===== config.mk =====
export PLATFORM = ihp-sg13g2
export DESIGN_NAME = fetch_unit_flat
export DESIGN_NICKNAME = d
export VERILOG_FILES = /design/src/rtl/fetch_unit_if.sv /design/src/rtl/fetch_unit.sv /design/src/flat_wrapper.sv
export SDC_FILE = /design/constraint.sdc
export NUM_CORES = 1
export LEC_CHECK = 0
export ABC_AREA = 1
export BUFFER_PORTS_ARGS = -buffer_cell sg13g2_buf_2
export CAP_MARGIN = 20
export CORE_AREA = 30 30 378 468
export CTS_CLUSTER_DIAMETER = 30
export DETAILED_ROUTE_END_ITERATION = 7
export DIE_AREA = 0 0 408 498
export PLACE_DENSITY = 0.51
export RECOVER_POWER = 100
export SYNTH_ARGS = -nofsm -noshare
export SYNTH_HDL_FRONTEND = slang
export SYNTH_SLANG_ARGS = --single-unit

===== constraint.sdc =====
create_clock -name clk -period 4.1 [get_ports clk]
set_clock_uncertainty 0.2 [all_clocks]
set_input_delay 0.205 -clock clk [delete_from_list [all_inputs] [get_ports clk]]
set_output_delay 0.205 -clock clk [all_outputs]
set_load 0.1 [all_outputs]

===== src/rtl/fetch_unit_if.sv =====
// Fetch unit interface: instruction-memory request/response, redirect
// inputs from execute, and the IF/ID entry handshake toward decode.
interface fetch_unit_if #(
   parameter int unsigned IMEM_ADDR_WIDTH = 11
);
   logic [IMEM_ADDR_WIDTH-1:0] o_imem_addr;
   logic                       o_imem_en;
   logic [31:0]                i_imem_rdata;
   logic                       i_redirect;
   logic [63:0]                i_redirect_pc;
   logic                       o_valid;
   logic                       i_ready;
   logic [31:0]                o_instr;
   logic [63:0]                o_pc;
   logic [63:0]                o_npc;
   logic                       o_exc_misaligned;

   // Fetch unit side.
   modport master (
      output o_imem_addr, o_imem_en, o_valid, o_instr, o_pc, o_npc, o_exc_misaligned,
      input  i_imem_rdata, i_redirect, i_redirect_pc, i_ready
   );

   // Memory / execute / decode side.
   modport slave (
      input  o_imem_addr, o_imem_en, o_valid, o_instr, o_pc, o_npc, o_exc_misaligned,
      output i_imem_rdata, i_redirect, i_redirect_pc, i_ready
   );
endinterface


===== src/rtl/fetch_unit.sv =====
// Instruction fetch stage: sequential PC generation, 1-cycle synchronous
// instruction memory, 1-entry skid buffer under decode back-pressure,
// redirect flush, and misaligned-target exception delivery.
module fetch_unit #(
   parameter int unsigned IMEM_ADDR_WIDTH = 11,
   parameter logic [63:0] RESET_PC        = 64'h0
) (
   input  logic clk,
   input  logic rst,
   fetch_unit_if.master bus
);

   typedef enum logic [1:0] {RUN, EXC, HALT} state_e;

   state_e      state_q, state_d;
   logic [63:0] fetch_pc_q, fetch_pc_d;
   logic        infl_v_q, infl_v_d;
   logic [63:0] infl_pc_q, infl_pc_d;
   logic        skid_v_q, skid_v_d;
   logic [63:0] skid_pc_q, skid_pc_d;
   logic [31:0] skid_instr_q, skid_instr_d;
   logic        out_v_q, out_v_d;
   logic [63:0] out_pc_q, out_pc_d;
   logic [63:0] out_npc_q, out_npc_d;
   logic [31:0] out_instr_q, out_instr_d;
   logic        out_exc_q, out_exc_d;
   logic        imem_en;
   logic        out_free;

   assign bus.o_imem_addr      = fetch_pc_q[IMEM_ADDR_WIDTH+1:2];
   assign bus.o_imem_en        = imem_en & ~rst;
   assign bus.o_valid          = out_v_q;
   assign bus.o_instr          = out_instr_q;
   assign bus.o_pc             = out_pc_q;
   assign bus.o_npc            = out_npc_q;
   assign bus.o_exc_misaligned = out_exc_q;

   // Next-state: FSM, redirect flush, response steering and fetch issue.
   always_comb begin
      state_d      = state_q;
      fetch_pc_d   = fetch_pc_q;
      infl_v_d     = infl_v_q;
      infl_pc_d    = infl_pc_q;
      skid_v_d     = skid_v_q;
      skid_pc_d    = skid_pc_q;
      skid_instr_d = skid_instr_q;
      out_v_d      = out_v_q;
      out_pc_d     = out_pc_q;
      out_npc_d    = out_npc_q;
      out_instr_d  = out_instr_q;
      out_exc_d    = out_exc_q;
      imem_en      = 1'b0;
      out_free     = ~out_v_q | bus.i_ready;

      if (bus.i_redirect) begin
         infl_v_d   = 1'b0;
         skid_v_d   = 1'b0;
         fetch_pc_d = bus.i_redirect_pc;
         if (bus.i_redirect_pc[1:0] != 2'b00) begin
            state_d     = EXC;
            out_v_d     = 1'b1;
            out_exc_d   = 1'b1;
            out_pc_d    = bus.i_redirect_pc;
            out_npc_d   = bus.i_redirect_pc + 64'd4;
            out_instr_d = 32'h0000_0013;
         end else begin
            state_d   = RUN;
            out_v_d   = 1'b0;
            out_exc_d = 1'b0;
         end
      end else begin
         case (state_q)
            RUN: begin
               // Skid entry is always older than any in-flight word, and the
               // two never coexist because issue is gated below.
               if (skid_v_q) begin
                  if (out_free) begin
                     out_v_d     = 1'b1;
                     out_exc_d   = 1'b0;
                     out_pc_d    = skid_pc_q;
                     out_npc_d   = skid_pc_q + 64'd4;
                     out_instr_d = skid_instr_q;
                     skid_v_d    = 1'b0;
                  end
               end else if (infl_v_q) begin
                  if (out_free) begin
                     out_v_d     = 1'b1;
                     out_exc_d   = 1'b0;
                     out_pc_d    = infl_pc_q;
                     out_npc_d   = infl_pc_q + 64'd4;
                     out_instr_d = bus.i_imem_rdata;
                  end else begin
                     skid_v_d     = 1'b1;
                     skid_pc_d    = infl_pc_q;
                     skid_instr_d = bus.i_imem_rdata;
                  end
               end else if (out_free) begin
                  out_v_d = 1'b0;
               end
               infl_v_d = 1'b0;
               // Issue only when the returning word is guaranteed a slot:
               // skid empty and not about to be filled by this cycle's response.
               if (!skid_v_q && !(infl_v_q && !out_free)) begin
                  imem_en    = 1'b1;
                  infl_v_d   = 1'b1;
                  infl_pc_d  = fetch_pc_q;
                  fetch_pc_d = fetch_pc_q + 64'd4;
               end
            end
            EXC: begin
               if (bus.i_ready) begin
                  out_v_d = 1'b0;
                  state_d = HALT;
               end
            end
            HALT: ;
            default: state_d = RUN;
         endcase
      end
   end

   // State register with synchronous reset.
   always_ff @(posedge clk) begin
      if (rst) begin
         state_q      <= RUN;
         fetch_pc_q   <= RESET_PC;
         infl_v_q     <= 1'b0;
         infl_pc_q    <= '0;
         skid_v_q     <= 1'b0;
         skid_pc_q    <= '0;
         skid_instr_q <= '0;
         out_v_q      <= 1'b0;
         out_pc_q     <= '0;
         out_npc_q    <= '0;
         out_instr_q  <= '0;
         out_exc_q    <= 1'b0;
      end else begin
         state_q      <= state_d;
         fetch_pc_q   <= fetch_pc_d;
         infl_v_q     <= infl_v_d;
         infl_pc_q    <= infl_pc_d;
         skid_v_q     <= skid_v_d;
         skid_pc_q    <= skid_pc_d;
         skid_instr_q <= skid_instr_d;
         out_v_q      <= out_v_d;
         out_pc_q     <= out_pc_d;
         out_npc_q    <= out_npc_d;
         out_instr_q  <= out_instr_d;
         out_exc_q    <= out_exc_d;
      end
   end

endmodule


===== src/flat_wrapper.sv =====
// flat-port wrapper written by rule: the top's interface ports become plain ports
module fetch_unit_flat 
#(
   parameter int unsigned IMEM_ADDR_WIDTH = 11,
   parameter logic [63:0] RESET_PC        = 64'h0
)
  (clk, rst, bus_o_imem_addr, bus_o_imem_en, bus_o_valid, bus_o_instr, bus_o_pc, bus_o_npc, bus_o_exc_misaligned, bus_i_imem_rdata, bus_i_redirect, bus_i_redirect_pc, bus_i_ready);
  fetch_unit_if #(.IMEM_ADDR_WIDTH(IMEM_ADDR_WIDTH)) bus_i ();
  input  logic clk;
  input  logic rst;
  output wire logic [$bits(bus_i.o_imem_addr)-1:0] bus_o_imem_addr;
  output wire logic [$bits(bus_i.o_imem_en)-1:0] bus_o_imem_en;
  output wire logic [$bits(bus_i.o_valid)-1:0] bus_o_valid;
  output wire logic [$bits(bus_i.o_instr)-1:0] bus_o_instr;
  output wire logic [$bits(bus_i.o_pc)-1:0] bus_o_pc;
  output wire logic [$bits(bus_i.o_npc)-1:0] bus_o_npc;
  output wire logic [$bits(bus_i.o_exc_misaligned)-1:0] bus_o_exc_misaligned;
  input wire logic [$bits(bus_i.i_imem_rdata)-1:0] bus_i_imem_rdata;
  input wire logic [$bits(bus_i.i_redirect)-1:0] bus_i_redirect;
  input wire logic [$bits(bus_i.i_redirect_pc)-1:0] bus_i_redirect_pc;
  input wire logic [$bits(bus_i.i_ready)-1:0] bus_i_ready;
  assign bus_o_imem_addr = bus_i.o_imem_addr;
  assign bus_o_imem_en = bus_i.o_imem_en;
  assign bus_o_valid = bus_i.o_valid;
  assign bus_o_instr = bus_i.o_instr;
  assign bus_o_pc = bus_i.o_pc;
  assign bus_o_npc = bus_i.o_npc;
  assign bus_o_exc_misaligned = bus_i.o_exc_misaligned;
  assign bus_i.i_imem_rdata = bus_i_imem_rdata;
  assign bus_i.i_redirect = bus_i_redirect;
  assign bus_i.i_redirect_pc = bus_i_redirect_pc;
  assign bus_i.i_ready = bus_i_ready;
  fetch_unit #(.IMEM_ADDR_WIDTH(IMEM_ADDR_WIDTH), .RESET_PC(RESET_PC)) u_core (.clk(clk), .rst(rst), .bus(bus_i));
endmodule

==> results of run 1 <==
## metrics by stage
step	setup slack [ns]	total power [mW]	area, µm²
global placement	0.07501	6.725	41380
finish	0.3514	15.21	51280
global route	0.02156	15.61	51280
CTS	0.05043	15.30	51580
detailed placement	0.03063	6.726	41380
floorplan	1.248	6.343	38910
## routing by layer
metal   vias up  wire [µm]
Metal1    10090          -
Metal2     8544      55960
Metal3      332      46090
Metal4        6       2706
Metal5        -         42
## kinds of logic (layout without fill, tap and decap cells)
family,Yosys count,in the layout
other,1,390
buffers and inverters,590,1221
XOR/XNOR,19,19
AND/OR/NAND/NOR,641,641
flip-flops,388,388
AO/OA/AOI/OAI,827,827
## area by class of cell
cell class                 instances  area, µm²
fill                            9977      99780
sequential                       388      19010
multi-input combinational       1487      13360
clock buffer                     183       8170
timing repair buffer             613       5558
tie                              388       2816
inverter                         362       1976
clock inverter                    63      381.0
antenna                            2      10.89
## power by group through the flow
stage,combinational [mW],sequential [mW],clock (mW)
2_1_floorplan,0.452,5.89,0
3_5_place_dp,1.19,5.53,0
3_3_place_gp,1.19,5.53,0
6_report,1.21,5.50,8.49
4_1_cts,1.26,5.50,8.54
5_1_grt,1.33,5.52,8.76
## how the worst max path moves through the flow
stage,to,slack (ns),depth (start not counted)
final,u_core.bus.o_npc[60],0.35,21
after global routing,u_core.bus.o_npc[61],0.02,23
after CTS,u_core.bus.o_npc[60],0.05,20
after detailed placement,u_core.bus.o_npc[60],0.03,19
after global placement,u_core.bus.o_npc[61],0.08,20
after floorplan,u_core.bus.o_npc[57],1.25,26
## state kept, by name (all words and copies together), names as in the netlist
signal / cells
u_core.bus.o_npc: 64
u_core.fetch_pc_q: 64
u_core.infl_pc_q: 64
u_core.skid_pc_q: 64
u_core.bus.o_pc: 62
u_core.bus.o_instr: 32
u_core.skid_instr_q: 32
u_core.state_q: 2
u_core.bus.o_exc_misaligned: 1
u_core.bus.o_valid: 1
u_core.infl_v_q: 1
u_core.skid_v_q: 1
## repair_timing
action | CTS | global route
hold buffers | 101 | 0
setup buffers | 0 | 3
endpoints found under the hold margin | 185 | 0
resized for setup | 0 | 1
endpoints found under the setup margin | 0 | 18
## worst register-to-register path: cells and delay by family (launching register included)
family	cells	stage delay, ns
buf+inv	1	0.13
compound gates	1	0.06
simple gates	21	2.95
flops	1	0.26
## synthesized netlist by cell type, drive strengths merged
cell      n  area, µm²
nor2b    23      208.7
nand3    95      861.8
buf     228       1736
inv     362       1978
nand3b    6      76.20
nand2b   20      181.4
or2       3      27.22
nor4      8      87.09
o21ai   358       3248
a21oi   323       2930
and3      3      38.10
dfrbpq  388      19010
a22oi   114       1237
a21o     21      266.7
nand2   315       2312
nand4    19      206.8
tiehi     1      7.258
xor2      4      58.06
xnor2    15      217.7
nor2     94      714.9
and2      3      27.22
nor3     52      508.0
a221oi   11      159.7
==> results.yml, run 1 <==
run_status:
  status: "finished with violations"
  violations: "fanout limit"
power:
  power_frac_seq_pct: 36.2
  vdd_ir_drop_max_uv: 7211
  pwr-share-clk_pct: 55.8
  internal_power_mw: 12.10
  power_leakage_nw: 6546
  combPwrFrac_pct: 8.0
  swShare_pct: 20.39
  power.switching_mw: 3.101
  p_per_area_nw_per_um2: 296.5
run:
  maxCapViolCount: 0
yosys:
  syn_area_um2: 36100
  synth_comb_area_leader: "compound AO/OA/AOI/OAI gates"
  synthSimpleGateAreaFrac_pct: 14.54
  synth_seq_area_share_pct: 52.66
  synth_compound_area_share_pct: 21.72
  synthMuxAreaShare_pct: 0
  ys_types: 31
  avgSynthCellArea_um2: 14.64
  synth_warnings: 1
  ys_seq_elements: 388
  synth_xor_area_share_pct: 0.7641
  syn-instance-count: 2466
layout:
  area_delta_synth_final_pct: 42.06
  mostFrequentLayoutCell: "buf_1"
  layout-drive-gt1-share_pct: 9.242
  final_cell_mix: "buf_1 (414), inv_1 (403), dfrbpq_1 (388), tiehi (388), o21ai_1 (358)"
  final_cells: 3486
  num-nets-final: 3515
  postLayoutCoreUtil_pct: 33.95
global_routing:
  metal2_usage_pct: 16.18
  top_usage_layer: "Metal2"
  grt_util_all_layers_pct: 6.631
  grt_pass1_wl_um: 151200
  grt_max_degree: 17
  grt_use_metal4_pct: 0.2278
  grt_pass1_vias: 19440
  overflow: 0
  antenna_found_initial: 2
  use_metal3_pct: 10.63
hold_path:
  min-delay-start: "u_core.bus.o_pc[56]"
  hold_class: "register to register"
  min_to: "u_core.bus.o_pc[56]"
  whs_path_depth: 2
clock_tree:
  root_buffer: "buf_16"
  cts_made_buffers: 175
  cts_sinks: 388
  htreeDepth: 5
  clk_path_buf_depth: 4
  cts_tree: "done"
  clkSlewWorstSetupHoldPaths_ns: 0.02
  clock_latency_ns: 0.40
placement:
  placed_cells: 3134
  gp_congestion: 0.5331
  dp_hpwl_um: 84290
  io_buffers: 273
floorplan:
  start_util_pct: 23.90
  die_w_um: 408
  die-area_um2: 203200
  coreArea_um2: 151100
  num_rows: 115
  fp.dieH_um: 498
  io_pins: 274
  tapCellCount: 0
sta:
  worst_pin_slew_ns: 0.7246
  fmaxAchievable_mhz: 266.8
  maxSlewHeadroom_pct: 71.10
  finalHoldViolCount: 0
  tns_ns: 0
  whs_ns: 0.08324
  setup_viol: 0
  slew_violations: 0
  post-route-min-period_ns: 3.749
  rsz0062_at_grt: "no"
  drv_fanout: 2
  timing.final.crit_share_pct: 91.43
setup_path:
  crit_start: "bus_i_redirect"
  cp_common_cell: "buf_1"
  arrival_ns: 3.81
  r2r_slack_ns: 0.37
  start_kind: "input port"
  cp_num_buf_inv: 10
  timing.rr.start: "u_core.fetch_pc_q[3]"
  cp_slowest_cell: "dlygate4sd3_1"
  required_ns: 4.16
  critPathCaptureType: "register"
  worst-setup-path-type: "input port to register"
  crit_chain: "dlygate4sd3_1, buf_1, buf_1, buf_1, buf_1, buf_1, buf_1, buf_1, buf_1, a22oi_1, nor2_1, nand4_1, nor3_1, buf_8, nand3_1, nor3_2, nand3_1, nor2_1, nand3_1, xnor2_1, a21oi_1"
  slowest_delay_ns: 0.37
  cp_top_family: "buffers and inverters"
  worstRegToRegCells: 23
  rr_endpoint: "u_core.fetch_pc_q[52]"
  cp_max_fo: 8
route:
  drt_pass1_iterations: 8
  vias_per_cell: 5.442
  drcViolationCount: 0
  num_vias: 18970
  ant_nets: 0
  wl_per_cell_um: 30.06
  dr.first_iter.drc_count: 929
  wirelength_um: 104800
No activity file was read; power rests on OpenSTA's default activity.
==> inputs of run 2 (changes only) <==
==> constraint.sdc (replaced) <==
create_clock -name clk -period 3.7 [get_ports clk]
set_clock_uncertainty 0.2 [all_clocks]
set_input_delay 0.185 -clock clk [delete_from_list [all_inputs] [get_ports clk]]
set_output_delay 0.185 -clock clk [all_outputs]
set_load 0.1 [all_outputs]
==> run 2 against run 1 <==
Effect of this change:
- the run still ends with fanout limit unresolved
- routed wire length is 0.69% higher
- sequential power is 11% higher
- cell count is 1.3% higher
- critical path type unchanged
- critical endpoint unchanged
- highest routed layer unchanged
==> results.yml, run 2 (same netlist as run 1, synthesis figures left out) <==
power:
  power_leakage_nw: 6516
  power_frac_seq_pct: 35.9
  internal_power_mw: 13.47
  vdd_ir_drop_max_uv: 9043
  swShare_pct: 20.52
  p_per_area_nw_per_um2: 327.7
  pwr-share-clk_pct: 56.0
  power.switching_mw: 3.479
  combPwrFrac_pct: 8.0
sta:
  worst_pin_slew_ns: 0.5709
  timing.final.crit_share_pct: 94.10
  setup_viol: 0
  slew_violations: 0
  maxSlewHeadroom_pct: 77.23
  drv_fanout: 1
  post-route-min-period_ns: 3.482
  finalHoldViolCount: 0
  fin_ws_ns: 0.2182
  fmaxAchievable_mhz: 287.2
route:
  drcViolationCount: 0
  dr.first_iter.drc_count: 982
  vias_per_cell: 5.402
  wl_per_cell_um: 29.88
  drt_pass1_iterations: 5
  wirelength_um: 105500
  ant_nets: 0
  num_vias: 19080
layout:
  num-nets-final: 3557
  antennaDiodeCount: 0
  area_delta_synth_final_pct: 43.28
  mostFrequentLayoutCell: "buf_1"
  stdcell_area_um2: 51720
  layout-drive-gt1-share_pct: 9.938
  final_cell_mix: "buf_1 (446), inv_1 (396), dfrbpq_1 (388), tiehi (388), o21ai_1 (358)"
global_routing:
  antenna_found_initial: 0
  overflow: 0
  grt_max_degree: 17
  grt_pass1_wl_um: 152000
  grt_util_all_layers_pct: 6.669
  grt_pass1_vias: 19630
clock_tree:
  cts_sinks: 388
  clk_path_buf_depth: 4
  cts_made_buffers: 175
  clkSlewWorstSetupHoldPaths_ns: 0.02
  root_buffer: "buf_16"
  htreeDepth: 5
  clock_latency_ns: 0.40
  cts_tree: "done"
placement:
  pre_cts_slack_ns: -0.03583
  gp_congestion: 0.5334
  io_buffers: 273
  place_area_um2: 41660
  dp_hpwl_um: 84570
setup_path:
  arrival_ns: 3.56
  cp_max_fo: 8
  worst-setup-path-type: "input port to register"
  start_kind: "input port"
  r2r_slack_ns: 0.28
  critPathCaptureType: "register"
  required_ns: 3.77
floorplan:
  die-area_um2: 203200
  io_pins: 274
  fp.dieH_um: 498
  tapCellCount: 0
  die_w_um: 408
  start_util_pct: 23.90
  num_rows: 115
  coreArea_um2: 151100
run_status:
  violations: "fanout limit"
  status: "finished with violations"
hold_path:
  hold_class: "input port to register"
run:
  maxCapViolCount: 0
-- run 2: cell count changes in the layout (fill, tap and decap cells not counted), sizes merged --
| cell | delta |
|---|---|
| buf | +45 |
| inv | +4 |
| antennanp | -2 |
| dlygate4sd3 | -1 |
-- run 2: worst paths after layout --
check / cells past startpoint / to / startpoint
max: 26 / u_core.bus.o_npc[60] / bus_i_redirect
min: 3 / u_core.bus.o_exc_misaligned / rst
max reg2reg: 26 / u_core.fetch_pc_q[60] / u_core.fetch_pc_q[3]
min reg2reg: 2 / u_core.bus.o_pc[17] / u_core.bus.o_pc[17]
-- run 2: layout make-up --
class,count,area (µm²)
multi-input combinational,1487,13400
clock inverter,67,431.8
clock buffer,185,8217
sequential,388,19010
tie,388,2816
fill,9970,99340
inverter,362,1978
timing repair buffer,655,5870
-- run 2: critical path: stages --
cell           delay (ns)
dlygate4sd3_1        0.37
buf_2                0.15
inv_4                0.07
nor2b_1              0.11
nand2_1              0.05
nand2_1              0.07
nand2_1              0.14
nor3_1               0.19
nand4_1              0.14
buf_1                0.11
nor3_1               0.14
nand4_1              0.13
buf_1                0.12
nor3_2               0.09
nand4_1              0.10
buf_2                0.14
nor3_2               0.12
buf_1                0.14
nand3_1              0.14
nor3_2               0.14
buf_1                0.10
nand3_1              0.14
nor2_1               0.14
nand3_1              0.12
xnor2_1              0.12
a21oi_1              0.07
-- run 2: metal layers --
| layer | routed length [µm] | GRT usage, % | part of all wire, % | vias to the layer above |
|---|---|---|---|---|
| Metal2 | 56640 | 16.28 | 54 | 8570 |
| Metal1 | - | - | - | 10170 |
| Metal3 | 46250 | 10.69 | 44 | 333 |
| Metal5 | 17 | 0 | 0.016 | - |
| Metal4 | 2609 | 0.2116 | 2.5 | 6 |
-- run 2: timing repair --
item                                    4_1_cts  5_1_grt
hold buffers                                100        0
endpoints found under the hold margin       217        0
setup buffers                                 0        8
resized for setup                             0        9
endpoints found under the setup margin        0       25
-- run 2: power by group through the flow --
| stage | clock network, mW | registers [mW] | logic, mW |
|---|---|---|---|
| floorplan | 0 | 6.53 | 0.501 |
| global placement | 0 | 6.13 | 1.33 |
| detailed placement | 0 | 6.13 | 1.33 |
| CTS | 9.55 | 6.09 | 1.41 |
| global route | 9.80 | 6.11 | 1.48 |
| finish | 9.50 | 6.09 | 1.36 |
-- run 2: through the flow --
stage	utilization, %	hold slack (ns)	std cells	power [mW]	TNS (ns)
2_1_floorplan	-	0.06656	2853	7.029	0
4_1_cts	34.38	0.0003348	3524	17.05	0
3_3_place_gp	27.57	0.07740	3172	7.457	0
5_1_grt	34.24	0.0006867	3532	17.40	-0.002157
6_report	34.24	0.04613	3532	16.95	0
3_5_place_dp	27.57	0.08014	3172	7.458	-0.06620
==> inputs of run 3 (changes only) <==
--- a/config.mk
+++ b/config.mk
@@ -6,13 +6,13 @@
 export NUM_CORES = 1
 export LEC_CHECK = 0
 export ABC_AREA = 1
-export BUFFER_PORTS_ARGS = -buffer_cell sg13g2_buf_2
 export CAP_MARGIN = 20
 export CORE_AREA = 30 30 378 468
 export CTS_CLUSTER_DIAMETER = 30
 export DETAILED_ROUTE_END_ITERATION = 7
 export DIE_AREA = 0 0 408 498
-export PLACE_DENSITY = 0.51
+export DONT_BUFFER_PORTS = 1
+export PLACE_DENSITY = 0.49
 export RECOVER_POWER = 100
 export SYNTH_ARGS = -nofsm -noshare
 export SYNTH_HDL_FRONTEND = slang
==> run 3 against run 2 <==
Effect of this change:
- the flow finishes with violations (hold timing, fanout limit)
- critical path depth unchanged
- final area down 2.9%
- clock power up 1%
- via count down 3.7%
- register-to-register slack better by 0.02 ns
- non-clock buffer count down 248
- combinational power down 42%
- die area unchanged
- total power up 0.33%
- sequential power up 7.9%
- largest power group unchanged
- highest routed layer unchanged
==> results.yml, run 3 (same netlist as run 1, synthesis figures left out) <==
run_status:
  status: "finished with violations"
  violations: "hold timing, fanout limit"
setup_path:
  cp_slowest_cell: "dlygate4sd3_1"
  cp_num_buf_inv: 3
  cp_max_fo: 4
  cp_common_cell: "nor2_2"
  cp_top_family: "simple AND/OR/NAND/NOR gates"
  slowest_delay_ns: 0.38
  arrival_ns: 3.48
  worst-setup-path-type: "register to register"
  required_ns: 3.78
  critPathCaptureType: "register"
  start_kind: "register"
sta:
  maxSlewHeadroom_pct: 64.88
  timing.final.crit_share_pct: 91.96
  post-route-min-period_ns: 3.402
  fmaxAchievable_mhz: 293.9
  worst_pin_slew_ns: 0.8807
  drv_fanout: 1
  slew_violations: 0
  tns_ns: 0
  setup_viol: 0
  whs_ns: -0.1319
  finalHoldViolCount: 39
global_routing:
  top_usage_layer: "Metal2"
  use_metal3_pct: 10.78
  grt_use_metal4_pct: 0.09968
  grt_pass1_vias: 18570
  overflow: 0
  grt_max_degree: 196
  grt_util_all_layers_pct: 6.655
  antenna_found_initial: 1
  grt_pass1_wl_um: 149800
  metal2_usage_pct: 16.23
route:
  vias_per_cell: 5.604
  drt_pass1_iterations: 5
  num_vias: 18380
  ant_nets: 0
  wl_per_cell_um: 32.55
  dr.first_iter.drc_count: 999
  drcViolationCount: 0
  wirelength_um: 106800
clock_tree:
  cts_sinks: 388
  clk_path_buf_depth: 4
  cts_made_buffers: 175
  htreeDepth: 5
  cts_tree: "done"
  clkSlewWorstSetupHoldPaths_ns: 0.02
  root_buffer: "buf_16"
  clock_latency_ns: 0.40
layout:
  area_delta_synth_final_pct: 39.06
  num-nets-final: 3309
  mostFrequentLayoutCell: "inv_1"
  antennaDiodeCount: 0
  final_cell_mix: "inv_1 (389), dfrbpq_1 (388), tiehi (388), o21ai_1 (358), a21oi_1 (323)"
  fill_cells: 9937
  multi_input_area_um2: 13430
  layout-drive-gt1-share_pct: 8.018
  postLayoutCoreUtil_pct: 33.23
  regArea_um2: 19010
floorplan:
  num_rows: 115
  die_w_um: 408
  tapCellCount: 0
  fp.dieH_um: 498
  die-area_um2: 203200
  io_pins: 274
  coreArea_um2: 151100
  start_util_pct: 23.90
run:
  maxCapViolCount: 0
power:
  vdd_ir_drop_max_uv: 5060
  power_leakage_nw: 6626
  p_total_mw: 17.01
  p_per_area_nw_per_um2: 338.8
placement:
  gp_congestion: 0.5301
  dp_hpwl_um: 81040
  io_buffers: 0
hold_path:
  hold_class: "input port to register"
[run 3: cell types whose count changed in the layout (fill, tap and decap cells not counted), sizes merged]
cell,before,now
buf,740,464
inv,429,420
dlygate4sd3,100,133
[run 3: path summary, 6_finish.rpt]
path	startpoint	end	slack [ns]	depth (start not counted)
worst max-delay path	u_core.fetch_pc_q[3]	u_core.fetch_pc_q[48]	0.30	26
worst min-delay path	bus_i_redirect	u_core.fetch_pc_q[54]	-0.13	2
worst max register to register	u_core.fetch_pc_q[3]	u_core.fetch_pc_q[48]	0.30	26
worst min register to register	u_core.skid_instr_q[0]	u_core.skid_instr_q[0]	0.09	2
[run 3: layer usage]
metal	up-vias	part of all wire [%]	wire length, µm
Metal5	-	0.0084	9
Metal4	2	2.0	2173
Metal3	288	44	47180
Metal2	8401	54	57410
Metal1	9691	-	-
[run 3: layout make-up]
type / instances / share of cell area [%]
clock buffer: 190 / 16.69
clock inverter: 58 / 0.7446
inverter: 362 / 3.929
multi-input combinational: 1487 / 26.76
sequential: 388 / 37.86
tie: 388 / 5.610
timing repair buffer: 407 / 8.404
[run 3: where the power goes]
group | internal (mW) | switching (mW)
Clock | 7.29 | 2.35
Combinational | 0.266 | 0.525
Sequential | 6.00 | 0.576
Total | 13.5 | 3.45
[run 3: what timing repair did]
action / in CTS / in global routing
endpoints found under the hold margin: 245 / 6
endpoints found under the setup margin: 2 / 30
pin swaps: 0 / 19
setup buffers: 0 / 29
gates resized for setup: 2 / 9
hold buffers: 131 / 3
[run 3: stage by stage]
step                      cell area (µm²)  setup WS (ns)  cells  hold WS (ns)
final                               50200         0.2976   3280       -0.1319
after global routing                50200       -0.01139   3280      0.007298
after CTS                           49820        0.03731   3241       0.02236
after detailed placement            38910        -0.1908   2862       0.08277
after global placement              38910        -0.1521   2862       0.07913
after floorplan                     38910         0.8682   2853       0.06656
